<file path="config.mk">
export PLATFORM = ihp-sg13g2
export DESIGN_NAME = ras_ctrl
export DESIGN_NICKNAME = d
export VERILOG_FILES = /design/src/rtl/ras_ctrl.sv
export SDC_FILE = /design/constraint.sdc
export NUM_CORES = 1
export LEC_CHECK = 0
export BUFFER_PORTS_ARGS = -buffer_cell sg13g2_buf_2
export CORE_UTILIZATION = 45
export CTS_BUF_LIST = sg13g2_buf_8
export CTS_CLUSTER_SIZE = 4
export DETAILED_ROUTE_END_ITERATION = 10
export GPL_TIMING_DRIVEN = 0
export PLACE_DENSITY = 0.71
export SLEW_MARGIN = 20
export SYNTH_ARGS = -nofsm -noshare
export SYNTH_HDL_FRONTEND = slang
export SYNTH_SLANG_ARGS = --single-unit
</file>
<file path="constraint.sdc">
create_clock -name CLK -period 2.2 [get_ports CLK]
set_clock_uncertainty 0.2 [all_clocks]
set_input_delay 0.22 -clock CLK [delete_from_list [all_inputs] [get_ports CLK]]
set_output_delay 0.22 -clock CLK [all_outputs]
set_load 0.01 [all_outputs]
</file>
<file path="src/rtl/ras_ctrl.sv">
// Return-address stack controller with external storage, checkpoint/flush recovery and power-up clear.
// Pop response is one cycle after the accepted pop_req; pushes and pops are ignored while stall is high or ready is low.
module ras_ctrl #(
   parameter int DEPTH = 32,
   parameter int IDX_W = 5
) (
   input  logic             CLK,
   input  logic             RESET,
   input  logic             push_req,
   input  logic [31:0]      push_addr,
   input  logic             pop_req,
   input  logic             stall,
   input  logic             ckpt_save,
   input  logic             flush,
   input  logic [31:0]      rd_data,
   output logic             wr_en,
   output logic [IDX_W-1:0] wr_idx,
   output logic [31:0]      wr_data,
   output logic [IDX_W-1:0] rd_idx,
   output logic             ready,
   output logic             pop_valid,
   output logic             pop_hit,
   output logic [31:0]      pop_addr,
   output logic [IDX_W:0]   count,
   output logic             full,
   output logic             empty
);

   typedef enum logic [1:0] {CLEAR, RUN, RECOVER} state_t;

   localparam logic [IDX_W:0]   DEPTH_C  = (IDX_W+1)'(DEPTH);
   localparam logic [IDX_W-1:0] LAST_IDX = IDX_W'(DEPTH - 1);

   state_t           state, state_nxt;
   logic [IDX_W-1:0] clr_idx, clr_idx_nxt;
   logic [IDX_W-1:0] top, top_nxt;
   logic [IDX_W:0]   cnt, cnt_nxt;
   logic [IDX_W-1:0] ckpt_top, ckpt_top_nxt;
   logic [IDX_W:0]   ckpt_cnt, ckpt_cnt_nxt;
   logic             pv_nxt, ph_nxt;
   logic [31:0]      pa_nxt;

   always_ff @(posedge CLK or negedge RESET) begin
      if (!RESET) begin
         state     <= CLEAR;
         clr_idx   <= '0;
         top       <= '0;
         cnt       <= '0;
         ckpt_top  <= '0;
         ckpt_cnt  <= '0;
         pop_valid <= 1'b0;
         pop_hit   <= 1'b0;
         pop_addr  <= '0;
      end else begin
         state     <= state_nxt;
         clr_idx   <= clr_idx_nxt;
         top       <= top_nxt;
         cnt       <= cnt_nxt;
         ckpt_top  <= ckpt_top_nxt;
         ckpt_cnt  <= ckpt_cnt_nxt;
         pop_valid <= pv_nxt;
         pop_hit   <= ph_nxt;
         pop_addr  <= pa_nxt;
      end
   end

   always_comb begin
      state_nxt    = state;
      clr_idx_nxt  = clr_idx;
      top_nxt      = top;
      cnt_nxt      = cnt;
      ckpt_top_nxt = ckpt_top;
      ckpt_cnt_nxt = ckpt_cnt;
      pv_nxt       = 1'b0;
      ph_nxt       = 1'b0;
      pa_nxt       = '0;
      wr_en        = 1'b0;
      wr_idx       = top;
      wr_data      = push_addr;
      case (state)
         CLEAR: begin
            wr_en       = 1'b1;
            wr_idx      = clr_idx;
            wr_data     = '0;
            clr_idx_nxt = clr_idx + 1'b1;
            if (clr_idx == LAST_IDX)
               state_nxt = RUN;
         end
         RUN: begin
            if (flush) begin
               top_nxt   = ckpt_top;
               cnt_nxt   = ckpt_cnt;
               state_nxt = RECOVER;
            end else begin
               if (!stall) begin
                  if (push_req && pop_req) begin
                     // push-then-pop nets out to no change; forward the pushed address
                     pv_nxt = 1'b1;
                     ph_nxt = 1'b1;
                     pa_nxt = push_addr;
                  end else if (push_req) begin
                     wr_en   = 1'b1;
                     top_nxt = top + 1'b1;
                     if (cnt != DEPTH_C)
                        cnt_nxt = cnt + 1'b1;
                  end else if (pop_req) begin
                     pv_nxt = 1'b1;
                     if (cnt != '0) begin
                        ph_nxt  = 1'b1;
                        pa_nxt  = rd_data;
                        top_nxt = top - 1'b1;
                        cnt_nxt = cnt - 1'b1;
                     end
                  end
               end
               if (ckpt_save) begin
                  ckpt_top_nxt = top_nxt;
                  ckpt_cnt_nxt = cnt_nxt;
               end
            end
         end
         RECOVER: state_nxt = RUN;
         default: state_nxt = CLEAR;
      endcase
   end

   assign rd_idx = top - 1'b1;
   assign ready  = (state == RUN);
   assign count  = cnt;
   assign full   = (cnt == DEPTH_C);
   assign empty  = (cnt == '0);

endmodule

</file>
<file path="ihp-sg13g2_excerpts/config.mk">
# Some lines of ihp-sg13g2/config.mk
# The design's config.mk overrides what is set with ?=.
export DONT_USE_CELLS += \
sg13g2_lgcp_1 \
sg13g2_sighold \
sg13g2_slgcp_1 \
sg13g2_dfrbp_2
export IO_PLACER_V ?= Metal2
export IO_PLACER_H ?= Metal3
export MIN_ROUTING_LAYER    ?= Metal2
export MAX_ROUTING_LAYER    ?= Metal5
</file>
<file path="ihp-sg13g2_excerpts/tech.lef">
# Some lines of ihp-sg13g2/lef/sg13g2_tech.lef
LAYER Metal2
  TYPE ROUTING ;
  DIRECTION VERTICAL ;
  PITCH 0.48 ;
  WIDTH 0.20 ;
END Metal2
LAYER Metal3
  TYPE ROUTING ;
  DIRECTION HORIZONTAL ;
  PITCH 0.42 ;
  WIDTH 0.20 ;
END Metal3
LAYER Metal4
  TYPE ROUTING ;
  DIRECTION VERTICAL ;
  PITCH 0.48 ;
  WIDTH 0.20 ;
END Metal4
LAYER Metal5
  TYPE ROUTING ;
  DIRECTION HORIZONTAL ;
  PITCH 0.42 ;
  WIDTH 0.20 ;
END Metal5
# Some lines of ihp-sg13g2/lef/sg13g2_stdcell.lef
SITE CoreSite
  CLASS CORE ;
  SIZE 0.48 BY 3.78 ;
END CoreSite
</file>
<file path="ihp-sg13g2_excerpts/setRC.tcl">
# Some lines of ihp-sg13g2/setRC.tcl
# kohm/um and pF/um, for estimates until the routed wires are extracted.
set_layer_rc -layer Metal2 -resistance 2.53519E-03 -capacitance 1.69121E-04
set_layer_rc -layer Metal3 -resistance 1.54329E-03 -capacitance 1.82832E-04
set_layer_rc -layer Metal4 -resistance 6.31424E-04 -capacitance 1.66454E-04
set_layer_rc -layer Metal5 -resistance 6.84051E-04 -capacitance 8.57431E-05
set_wire_rc -signal -resistance 2.07259E-03 -capacitance 1.73072E-04
set_wire_rc -clock -resistance 2.48603E-03 -capacitance 1.44812E-04
</file>
<file path="ihp-sg13g2_excerpts/cells.lib">
/* Excerpt of the cell library that the flow read, with its values unchanged. Cells: for some kinds
   of gate, the type with the most instances after synthesis (run 1). It also covers part of the
   worst setup path after layout (run 1). Delay tables are given for some arcs of that path. Other
   cells, attributes and tables are omitted. */
/* ihp-sg13g2/lib/sg13g2_stdcell_typ_1p20V_25C.lib */
library (sg13g2_stdcell_typ_1p20V_25C) {
  delay_model : table_lookup;
  capacitive_load_unit (1,pf);
  leakage_power_unit : "1pW";
  time_unit : "1ns";
  voltage_unit : "1V";
  input_threshold_pct_fall : 50;
  input_threshold_pct_rise : 50;
  nom_temperature : 25;
  nom_voltage : 1.2;
  output_threshold_pct_fall : 50;
  output_threshold_pct_rise : 50;
  slew_lower_threshold_pct_fall : 20;
  slew_lower_threshold_pct_rise : 20;
  slew_upper_threshold_pct_fall : 80;
  slew_upper_threshold_pct_rise : 80;
  operating_conditions (sg13g2_stdcell_typ_1p20V_25C) {
    process : 1;
    temperature : 25;
    voltage : 1.2;
  }
  lu_table_template (TIMING_DELAY_7x7ds1) {
    variable_1 : input_net_transition;
    variable_2 : total_output_net_capacitance;
  }
  cell (sg13g2_a22oi_1) {
    area : 10.8486;
    cell_leakage_power : 138.865;
    pin (Y) {
      direction : "output";
      function : "!((A1*A2)+(B1*B2))";
    }
    pin (A1) {
      direction : "input";
      capacitance : 0.00310361;
    }
    pin (A2) {
      direction : "input";
      capacitance : 0.00309569;
    }
    pin (B1) {
      direction : "input";
      capacitance : 0.00303787;
    }
    pin (B2) {
      direction : "input";
      capacitance : 0.00301539;
    }
  }
  cell (sg13g2_and2_1) {
    area : 9.072;
    cell_leakage_power : 137.61;
    pin (X) {
      direction : "output";
      function : "(A*B)";
    }
    pin (A) {
      direction : "input";
      capacitance : 0.00254256;
    }
    pin (B) {
      direction : "input";
      capacitance : 0.00253612;
    }
  }
  cell (sg13g2_buf_1) {
    area : 7.2576;
    cell_leakage_power : 110.317;
    pin (X) {
      direction : "output";
      function : "A";
    }
    pin (A) {
      direction : "input";
      capacitance : 0.00226339;
    }
  }
  cell (sg13g2_dfrbpq_1) {
    area : 48.9888;
    cell_leakage_power : 510.516;
    pin (Q) {
      direction : "output";
      function : "IQ";
      timing () {
        related_pin : "CLK";
        timing_sense : non_unate;
        timing_type : rising_edge;
        cell_fall (TIMING_DELAY_7x7ds1) {
          index_1 ("0.0186, 0.0966, 0.174, 0.3294, 0.6408, 1.263, 2.5074");
          index_2 ("0.001, 0.0234, 0.039, 0.0648, 0.108, 0.18, 0.3");
          values ( \
            "0.154285, 0.209118, 0.243731, 0.300859, 0.396453, 0.555453, 0.820278", \
            "0.191894, 0.246853, 0.281603, 0.338701, 0.434144, 0.593605, 0.857955", \
            "0.217177, 0.272107, 0.306819, 0.363899, 0.459339, 0.618299, 0.883161", \
            "0.253708, 0.308658, 0.343414, 0.400468, 0.495945, 0.654813, 0.919667", \
            "0.304544, 0.359502, 0.394272, 0.451322, 0.546755, 0.705678, 0.97054", \
            "0.373717, 0.428682, 0.463415, 0.520528, 0.615938, 0.774976, 1.03977", \
            "0.460282, 0.51517, 0.549932, 0.607023, 0.702482, 0.861511, 1.12629" \
          );
        }
      }
    }
    pin (CLK) {
      direction : "input";
      capacitance : 0.00276968;
    }
    pin (D) {
      direction : "input";
      capacitance : 0.00141962;
    }
    pin (RESET_B) {
      direction : "input";
      capacitance : 0.00508666;
    }
    ff (IQ,IQN) {
      clear : "RESET_B'";
      clocked_on : "CLK";
      next_state : "D";
    }
  }
  cell (sg13g2_nor2_1) {
    area : 7.2576;
    cell_leakage_power : 82.9235;
    pin (Y) {
      direction : "output";
      function : "!(A+B)";
    }
    pin (A) {
      direction : "input";
      capacitance : 0.00304068;
    }
    pin (B) {
      direction : "input";
      capacitance : 0.00291906;
    }
  }
  cell (sg13g2_nor4_2) {
    area : 21.7728;
    pin (Y) {
      direction : "output";
      function : "!(A+B+C+D)";
      timing () {
        related_pin : "C";
        timing_sense : negative_unate;
        timing_type : combinational;
        cell_rise (TIMING_DELAY_7x7ds1) {
          index_1 ("0.0186, 0.0966, 0.174, 0.3294, 0.6408, 1.263, 2.5074");
          index_2 ("0.001, 0.0468, 0.078, 0.1296, 0.216, 0.36, 0.6");
          values ( \
            "0.0914896, 0.366506, 0.550948, 0.855455, 1.36546, 2.2153, 3.6316", \
            "0.115165, 0.392629, 0.577629, 0.883228, 1.39341, 2.24354, 3.6603", \
            "0.13108, 0.416917, 0.602156, 0.908036, 1.41844, 2.26848, 3.6865", \
            "0.153907, 0.466131, 0.653109, 0.959166, 1.47017, 2.32141, 3.73868", \
            "0.184139, 0.555214, 0.753106, 1.06475, 1.57717, 2.42881, 3.84633", \
            "0.230443, 0.693614, 0.92144, 1.25852, 1.78741, 2.64101, 4.05772", \
            "0.308915, 0.898428, 1.17894, 1.57503, 2.16212, 3.05847, 4.48963" \
          );
        }
      }
    }
    pin (A) {
      direction : "input";
      capacitance : 0.00575888;
    }
    pin (B) {
      direction : "input";
      capacitance : 0.00571716;
    }
    pin (C) {
      direction : "input";
      capacitance : 0.00567206;
    }
    pin (D) {
      direction : "input";
      capacitance : 0.00553397;
    }
  }
}
</file>
Use of the excerpt's cells after synthesis (run 1).
Instances and area: dfrbpq_1 (count 63, area 3086.3 sq um); nor2_1 (count 51, area 370.1 sq um); a22oi_1 (count 45, area 488.2 sq um); and2_1 (count 40, area 362.9 sq um); buf_1 (count 23, area 166.9 sq um); nor4_2 (count 2, area 43.5 sq um); other types (27) (count 163, area 1678.3 sq um); total (count 387, area 6196.3 sq um).

Slew, load and delay along the final worst setup path (run 1). With extracted wires. A load is pins plus wire; the timer also models wire resistance, so a delay can differ from the table's value at that load.

Kind: register to register. Launch clock arrival: 0.2195 ns.

Arcs: dfrbpq_1 (arc CLK to Q, transitions rise to fall, input wire delay 0.0000 ns, input slew 0.0263 ns, output load 0.0117 pF, cell delay 0.1842 ns); buf_8 (arc A to X, transitions fall to fall, input wire delay 0.0000 ns, input slew 0.0443 ns, output load 0.0136 pF, cell delay 0.0797 ns); buf_1 (arc A to X, transitions fall to fall, input wire delay 0.0002 ns, input slew 0.0215 ns, output load 0.0352 pF, cell delay 0.1353 ns); nor4_2 (arc C to Y, transitions fall to rise, input wire delay 0.0004 ns, input slew 0.1142 ns, output load 0.0113 pF, cell delay 0.1816 ns); a21oi_2 (arc A1 to Y, transitions rise to fall, input wire delay 0.0002 ns, input slew 0.1576 ns, output load 0.0168 pF, cell delay 0.1211 ns); buf_2 (arc A to X, transitions fall to fall, input wire delay 0.0002 ns, input slew 0.0859 ns, output load 0.0447 pF, cell delay 0.1516 ns); buf_1 (arc A to X, transitions fall to fall, input wire delay 0.0006 ns, input slew 0.0816 ns, output load 0.0148 pF, cell delay 0.1137 ns); buf_1 (arc A to X, transitions fall to fall, input wire delay 0.0002 ns, input slew 0.0551 ns, output load 0.0380 pF, cell delay 0.1561 ns); a22oi_1 (arc A2 to Y, transitions fall to rise, input wire delay 0.0007 ns, input slew 0.1227 ns, output load 0.0054 pF, cell delay 0.1247 ns); dlygate4sd3_1 (arc A to X, transitions rise to rise, input wire delay 0.0001 ns, input slew 0.0959 ns, output load 0.0084 pF, cell delay 0.4109 ns); nor2_1 (arc B to Y, transitions rise to fall, input wire delay 0.0001 ns, input slew 0.0535 ns, output load 0.0032 pF, cell delay 0.0376 ns).

Arrival: 1.9187 ns. Data required time: 2.0992 ns. Setup slack: 0.1806 ns.

==> results of run 1 <==
[stage by stage]
stage	setup WS [ns]	util	cell area [um2]	total power, uW	instances
floorplan	0.8858	-	6198	2752	387
global placement	0.7089	0.5749	7604	3240	542
detailed placement	0.4233	0.5974	7902	3336	583
CTS	0.1348	0.6738	8912	4273	638
global route	0.04156	0.6775	8961	4507	642
finish	0.1806	0.6775	8961	4289	642
[routing by layer]
metal | vias to the layer above | share of wire | wire [um] | GRT usage
Metal4 | 0 | 0.049 | 920 | 0.008216
Metal1 | 1924 | - | - | -
Metal5 | - | 0 | 0 | 0
Metal2 | 1804 | 0.48 | 9016 | 0.2578
Metal3 | 152 | 0.47 | 8692 | 0.1748
[critical path, delay by kind of cell, from the launching register on]
| kind | cells | cell delay [ns] |
|---|---|---|
| buf+inv | 6 | 1.05 |
| compound gates | 2 | 0.24 |
| simple gates | 2 | 0.22 |
| flops | 1 | 0.18 |
[cells in the final DEF, fill, tap and decap left out]
cell / instances
and2_1: 40
nand3_1: 11
and4_1: 1
or2_1: 6
or4_1: 4
buf_2: 159
nor4_2: 2
nand3b_1: 1
or3_1: 4
inv_1: 15
nand4_1: 6
xor2_1: 4
dfrbpq_1: 63
a22oi_1: 45
a21o_1: 4
buf_4: 1
a21oi_2: 1
mux2_1: 8
buf_8: 18
nand2_2: 1
xnor2_1: 8
nand2b_1: 6
nor4_1: 3
buf_1: 65
dlygate4sd3_1: 39
nor2_1: 51
a21oi_1: 17
and3_1: 2
o21ai_1: 22
nor3_1: 7
nand2_1: 17
a221oi_1: 5
nor2b_1: 5
nand2b_2: 1
[logic make-up (layout without fill, tap and decap cells)]
group / Yosys count / count (layout)
simple gates: 168 / 168
buf+inv: 42 / 297
xor+xnor: 12 / 12
mux: 8 / 8
compound gates: 94 / 94
flops: 63 / 63
[sequential cells by signal (all words and copies together), names as in the netlist]
signal     cells
pop_valid      1
top            5
count          6
state          2
pop_hit        1
ckpt_cnt       6
pop_addr      32
ckpt_top       5
clr_idx        5
[layout make-up]
cell class                 instances  area [um2]  share of cell area
clock inverter                     1       5.443           0.0006074
buffer                            28       232.2             0.02592
inverter                          14       76.20            0.008504
sequential                        63        3086              0.3444
multi-input combinational        282        2803              0.3128
clock buffer                      17       401.0             0.04475
timing repair buffer             237        2357              0.2630
[repair_timing]
item                                    CTS  global route
gates resized for setup                   0             1
endpoints found under the setup margin    0            14
hold endpoints to repair                 20             2
hold buffers                             37             2
setup buffers                             0             1
[how the worst max path moves through the flow]
stage	endpoint	slack, ns
6_report	pop_addr[3]	0.18
5_1_grt	pop_addr[5]	0.04
4_1_cts	pop_addr[5]	0.13
3_5_place_dp	pop_addr[24]	0.42
3_3_place_gp	wr_en	0.71
2_1_floorplan	ckpt_cnt[2]	0.89
[power groups by stage]
stage | Sequential, uW | Clock, uW | Combinational, uW
2_1_floorplan | 2010 | 0 | 744
3_3_place_gp | 2020 | 0 | 1220
3_5_place_dp | 2010 | 0 | 1320
4_1_cts | 2000 | 897 | 1380
5_1_grt | 2020 | 948 | 1540
6_report | 2000 | 887 | 1400
==> flow_summary.toml, run 1 <==
[outcome]
status = "complete, but fails checks"
violations = "max-fanout violations"

[synthesis]
synth_top_area_share = 0.4981
synth_comb_area_leader = "simple AND/OR/NAND/NOR gates"
synth_ff_type = "dfrbpq_1"
yosys.area_share.simple = 0.2425
synth.largest_area_cell = "dfrbpq_1"
synth.most_common_cell = "dfrbpq_1"
syn_area_um2 = 6198
ys_seq_area_frac = 0.4981
yosys-top-cells-count = "dfrbpq_1 (63), nor2_1 (51), a22oi_1 (45), and2_1 (40), buf_1 (23)"
synth_cells = 387
synthXorXnorAreaFrac = 0.02811
ys_seq_elements = 63
synth_mux_area_frac = 0.02343
synth_compound_area_frac = 0.1581
yosysWarningCount = 1
synth_nets = 458
syn_avg_cell_area_um2 = 16.02
synth.top_cells.by_area = "dfrbpq_1 (50%), a22oi_1 (7.9%), nor2_1 (6.0%), and2_1 (5.9%), o21ai_1 (3.2%)"
synth_cell_type_count = 33

[timing]
setup-tns-final_ns = 0
drv_fanout = 1
drv_slew = 0
fin_crit_sh = 0.9179
fmax_mhz = 495.2
max_slew_margin = 0.8685
worst_pin_slew_ns = 0.3298
setup_viol = 0
finalCriticalPeriod_ns = 2.019
hold_violations = 0
whs_ns = 0.01217
rsz0062_at_grt = "false"

[critical_path]
ff2ff_setup_slack_ns = 0.18
rr_endpoint = "pop_addr[3]"
path_class = "flop to flop"
cp-startpoint = "count[2]"
timing.critical_path.mode_cell = "buf_1"
required_ns = 2.10
r2r-start = "count[2]"
slowest_stage = "dlygate4sd3_1"
cpPeakStageDelay_ns = 0.41
worst_setup_path_end_kind = "flop"
cp.arrival_ns = 1.92
cp_max_fo = 8
cp_cell_sequence = "buf_8, buf_1, nor4_2, a21oi_2, buf_2, buf_1, buf_1, a22oi_1, dlygate4sd3_1, nor2_1"
r2r_cells = 10
critPathLaunchType = "flop"

[layout]
drive_above_1_share = 0.2850
nNetsFinal = 714
area_growth_pct = 44.58
fillers = 621
diodes = 0

[die]
die_h_um = 152.4
die_area_um2 = 23210
rows = 30
die_w_um = 152.4
coreArea_um2 = 13230
ios = 157
initial_core_util = 0.4686
num_tap_cells = 0

[worst_hold_path]
holdPathEnd = "pop_addr[0]"
hold_path_class = "input pin to flop"
min_from = "rd_data[0]"
whs_path_depth = 3

[clock_network]
clockBufferDepth = 2
insertion_delay_ns = 0.22
root_buffer = "buf_8"
clk_pin_slew_ns = 0.03
htreeDepth = 4
cts_tree = "built"
clock-sinks = 63
cts_buffers = 17

[drt]
vias = 3880
drcViolationCount = 0
wl_per_cell_um = 29.02
drt-pass1-iter-count = 4
drtIter0Drc = 285
vias_per_cell = 6.044
postRouteWirelength_um = 18630
ant_nets = 0

[global_route]
grt_max_degree = 17
antenna_found_initial = 0
track_usage = 0.1076
grt_overflow = 0
grt_pass1_vias = 3940
grt_pass1_wl_um = 28070

[power]
ir_drop_mv = 7.760
p_switching_uw = 1199
p_sw_frac = 0.2795
seq_power_share = 0.466
clockPowerShare = 0.207
p_int_uw = 3090
pwr-share-comb = 0.327
p_per_area_nw_per_um2 = 478.6
p_leak_uw = 0.3384

[placement]
io_buffers = 155
gp_congestion = 0.6088
dp_hpwl_um = 13960

[run]
cap_violations = 0
(Power assumes the default switching activity.)
==> inputs of run 2 (changes only) <==
Settings changed: PLACE_DENSITY 0.71 to 0.76.
==> run 2 against run 1 <==
The run still ends with max-fanout violations unresolved. Routed wire length grew 7.0%. Critical path depth is the same. Cell count grew 1.9%. Design area grew 2.2%. Worst hold slack gained 0.0058 ns. Combinational power is essentially flat. Power grew 0.47%. Non-clock buffer count grew 12. Count of clock-buffer cells in the layout is the same. Utilization grew 1.5 points. Critical endpoint is now pop_addr[5].
==> flow_summary.toml, run 2 (synthesis gave the netlist of run 1 again) <==
[drt]
ant_nets = 0
wl_metal4_um = 1236
drt-pass1-iter-count = 4
wl_metal3_um = 8586
drcViolationCount = 0
wl_per_cell_um = 30.48
postRouteWirelength_um = 19940
drtIter0Drc = 372
vias_per_cell = 6.295
metal2_length_um = 10080
vias = 4117

[global_route]
grt_pass1_wl_um = 29560
track_usage = 0.1146
grt_max_degree = 17
antenna_found_initial = 0
grt_overflow = 0
grt_pass1_vias = 3973

[layout]
final_common_cell = "buf_2"
utilization = 0.6926
drive_above_1_share = 0.2829
nNetsFinal = 726
diodes = 0
largest_reg_flops = 32
top_register = "pop_addr"
area_growth_pct = 47.80
final_cell_mix = "buf_2 (161), buf_1 (63), dfrbpq_1 (63)"

[clock_network]
insertion_delay_ns = 0.23
cts_tree = "built"
cts_buffers = 17
clock-sinks = 63
clockBufferDepth = 2
htreeDepth = 4
clk_pin_slew_ns = 0.03
root_buffer = "buf_8"

[die]
initial_core_util = 0.4686
die_h_um = 152.4
coreArea_um2 = 13230
num_tap_cells = 0
die_area_um2 = 23210
die_w_um = 152.4
ios = 157
rows = 30

[outcome]
status = "complete, but fails checks"
violations = "max-fanout violations"

[placement]
gp_congestion = 0.6082
dp_hpwl_um = 14210
io_buffers = 155

[timing]
finalCriticalPeriod_ns = 2.067
setup-tns-final_ns = 0
rsz0062_at_grt = "false"
drv_fanout = 1
hold_violations = 0
drv_slew = 0
fin_crit_sh = 0.9397
whs_ns = 0.01796
worst_pin_slew_ns = 0.3146
setup_viol = 0
fmax_mhz = 483.7
max_slew_margin = 0.8745

[critical_path]
required_ns = 2.10
timing.critical_path.mode_cell = "buf_2"
cp_cell_sequence = "buf_8, buf_2, nor4_2, a21oi_2, buf_2, buf_1, buf_2, a22oi_1, dlygate4sd3_1, nor2_1"
cp_max_fo = 8
path_class = "flop to flop"
cp.arrival_ns = 1.97
critPathLaunchType = "flop"
slowest_stage = "dlygate4sd3_1"
worst_setup_path_end_kind = "flop"
cpPeakStageDelay_ns = 0.43

[power]
seq_power_share = 0.465
clockPowerShare = 0.204
ir_drop_mv = 5.225
p_int_uw = 3104
p_switching_uw = 1204
p_leak_uw = 0.3299
pwr-share-comb = 0.331
p_per_area_nw_per_um2 = 470.4
p_sw_frac = 0.2795

[worst_hold_path]
hold_path_class = "input pin to flop"

[run]
cap_violations = 0
[run 2: path summary, 6_finish.rpt]
check / start / end / slack (ns) / cells after the start
hold / removal: rd_data[13] / pop_addr[13] / 0.02 / 3
min in group asynchronous: RESET / clr_idx[4] / 0.27 / 3
setup reg to reg: count[2] / pop_addr[5] / 0.13 / 10
setup / recovery: count[2] / pop_addr[5] / 0.13 / 10
max in group asynchronous: RESET / pop_addr[24] / 0.93 / 5
hold reg to reg: ckpt_cnt[1] / ckpt_cnt[1] / 0.09 / 2
[run 2: power groups by stage]
stage	Clock (uW)	Combinational [uW]	Sequential, uW
after floorplan	0	744	2010
after global placement	0	1210	2020
after detailed placement	0	1330	2020
after CTS	889	1400	2000
after global routing	943	1560	2030
final	879	1430	2000
[run 2: area by class of cell]
| cell class | count | area, um2 |
|---|---|---|
| Sequential cell | 63 | 3086 |
| Timing Repair Buffer | 249 | 2556 |
| Multi-Input combinational cell | 282 | 2803 |
| Clock buffer | 17 | 401.0 |
| Fill cell | 613 | 4066 |
| Clock inverter | 1 | 5.443 |
| Buffer | 28 | 232.2 |
| Inverter | 14 | 76.20 |
[run 2: critical path, delay by kind of cell (launching register included)]
family | cells | cell delay, ns
simple gates | 2 | 0.25
compound gates | 2 | 0.27
flops | 1 | 0.19
buf+inv | 6 | 1.03
[run 2: through the flow]
step	cells	area (um2)	power [uW]	worst slack [ns]
floorplan	387	6198	2752	0.8858
global placement	542	7604	3235	0.7117
detailed placement	583	7902	3351	0.4392
CTS	651	9125	4296	0.1333
global route	654	9161	4529	0.04342
finish	654	9161	4309	0.1326
[run 2: repair_timing]
item                                    CTS  global route
gates resized for setup                   0             3
endpoints found under the hold margin    28             1
setup buffers                             0             1
hold buffers                             50             1
endpoints found under the setup margin    0            13
[run 2: per-layer routing]
metal / part of all wire / vias up / global-route usage
Metal4: 0.062 / 2 / 0.003326
Metal5: 0.0018 / - / 0
Metal1: - / 1947 / -
Metal2: 0.51 / 1954 / 0.3030
Metal3: 0.43 / 214 / 0.1690
==> inputs of run 3 (changes only) <==
Settings changed: PLACE_DENSITY 0.76 to unset, PLACE_DENSITY_LB_ADDON set to 0.12.
==> run 3 against run 2 <==
The run still ends with max-fanout violations unresolved. Via count shrank 6.5%. Register-to-register slack improved by 0.03 ns. Routed wire length decreased by 9.1%. Power decreased by 0.58%. Critical endpoint is now pop_addr[7]. Highest routed layer unchanged.
==> flow_summary.toml, run 3 (synthesis gave the netlist of run 1 again) <==
[outcome]
status = "complete, but fails checks"
violations = "max-fanout violations"

[placement]
io_buffers = 155
gp_congestion = 0.5870
dp_hpwl_um = 13470

[critical_path]
cpPeakStageDelay_ns = 0.40
required_ns = 2.09
slowest_stage = "dlygate4sd3_1"
cp_cell_sequence = "buf_8, buf_1, nor4_2, a21oi_2, buf_2, buf_1, buf_1, a22oi_1, dlygate4sd3_1, nor2_1"
cp.arrival_ns = 1.93
path_class = "flop to flop"
path_delay_family = "buffers and inverters"
worst_setup_path_end_kind = "flop"
timing.critical_path.mode_cell = "buf_1"
critPathLaunchType = "flop"
cp_max_fo = 8
crit_buf_inv = 6

[clock_network]
cts_tree = "built"
clock-sinks = 63
postCtsSetupBuffers = 0
htreeDepth = 4
clockBufferDepth = 2
clk_pin_slew_ns = 0.03
cts_buffers = 17
root_buffer = "buf_8"
insertion_delay_ns = 0.22

[die]
num_tap_cells = 0
initial_core_util = 0.4686
die_area_um2 = 23210
rows = 30
coreArea_um2 = 13230
ios = 157
die_h_um = 152.4
die_w_um = 152.4

[timing]
fmax_mhz = 490.2
rsz0062_at_grt = "false"
finalCriticalPeriod_ns = 2.040
drv_fanout = 1
setup-tns-final_ns = 0
setup_viol = 0
hold_violations = 0
worst_pin_slew_ns = 0.3486
drv_slew = 0
max_slew_margin = 0.8610
fin_crit_sh = 0.9273

[layout]
nNetsFinal = 722
area_growth_pct = 46.84
final_common_cell = "buf_2"
utilization = 0.6881
drive_above_1_share = 0.2815
top_register = "pop_addr"
final_cell_mix = "buf_2 (159), buf_1 (64), dfrbpq_1 (63)"
diodes = 0
largest_reg_flops = 32

[drt]
metal2_length_um = 9371
wl_metal3_um = 7922
drtIter0Drc = 225
postRouteWirelength_um = 18120
ant_nets = 0
vias = 3851
vias_per_cell = 5.925
drcViolationCount = 0
wl_metal4_um = 763
drt-pass1-iter-count = 4
wl_per_cell_um = 27.88

[power]
ir_drop_mv = 11.31
p_sw_frac = 0.2767
seq_power_share = 0.467
p_per_area_nw_per_um2 = 470.7
pwr-share-comb = 0.328
p_switching_uw = 1186
clockPowerShare = 0.205
p_int_uw = 3098
p_leak_uw = 0.3260

[global_route]
grt_pass1_wl_um = 27520
grt_overflow = 0
grt_pass1_vias = 3850
track_usage = 0.1056
grt_max_degree = 17
antenna_found_initial = 0

[worst_hold_path]
hold_path_class = "input pin to flop"

[run]
cap_violations = 0
==> run 3: per-layer routing <==
| layer | track usage | part of all wire | up-vias |
|---|---|---|---|
| Metal5 | 0.002112 | 0.0035 | - |
| Metal2 | 0.2731 | 0.52 | 1784 |
| Metal1 | - | - | 1943 |
| Metal4 | 0.003717 | 0.042 | 8 |
| Metal3 | 0.1577 | 0.44 | 116 |
==> run 3: area by class of cell <==
class	instances	area [um2]
clock inverter	1	5.443
inverter	14	76.20
sequential	63	3086
timing repair buffer	245	2497
clock buffer	17	401.0
buffer	28	232.2
multi-input combinational	282	2803
fill	650	4126
==> run 3: final timing paths <==
| path | from | end | slack (ns) | depth (start not counted) |
|---|---|---|---|---|
| worst max-delay path | count[2] | pop_addr[7] | 0.16 | 10 |
| worst min-delay path | rd_data[15] | pop_addr[15] | 0.005 | 3 |
| worst max register to register | count[2] | pop_addr[7] | 0.16 | 10 |
| worst min register to register | ckpt_cnt[2] | ckpt_cnt[2] | 0.08 | 2 |
| max in group asynchronous | RESET | pop_addr[24] | 1.20 | 4 |
| min in group asynchronous | RESET | count[5] | 0.13 | 2 |
==> run 3: timing repair <==
| item | 4_1_cts | 5_1_grt |
|---|---|---|
| hold endpoints to repair | 27 | 3 |
| hold buffers | 45 | 3 |
| setup endpoints to repair | 0 | 7 |
| gates resized for setup | 0 | 1 |
==> run 3: tightest hold or removal path, stage by stage <==
cell	delay, ns
buf_2	0.06
a22oi_1	0.07
nor2_1	0.04
==> run 3: through the flow <==
stage | hold slack, ns | cells | total power, uW | worst slack, ns | cell area [um2]
final | 0.004771 | 650 | 4284 | 0.1599 | 9101
after global placement | 0.07330 | 542 | 3238 | 0.7125 | 7604
after detailed placement | 0.07765 | 584 | 3335 | 0.4707 | 7909
after floorplan | 0.06132 | 387 | 2752 | 0.8858 | 6198
after CTS | 0.00008485 | 647 | 4282 | 0.1584 | 9050
after global routing | 0.0008858 | 650 | 4511 | 0.03135 | 9101
==> run 3: power groups by stage <==
| stage | clock network (uW) | registers [uW] | logic (uW) |
|---|---|---|---|
| finish | 879 | 2000 | 1400 |
| global route | 944 | 2020 | 1540 |
| CTS | 894 | 2000 | 1390 |
| global placement | 0 | 2020 | 1220 |
| detailed placement | 0 | 2010 | 1320 |
| floorplan | 0 | 2010 | 744 |
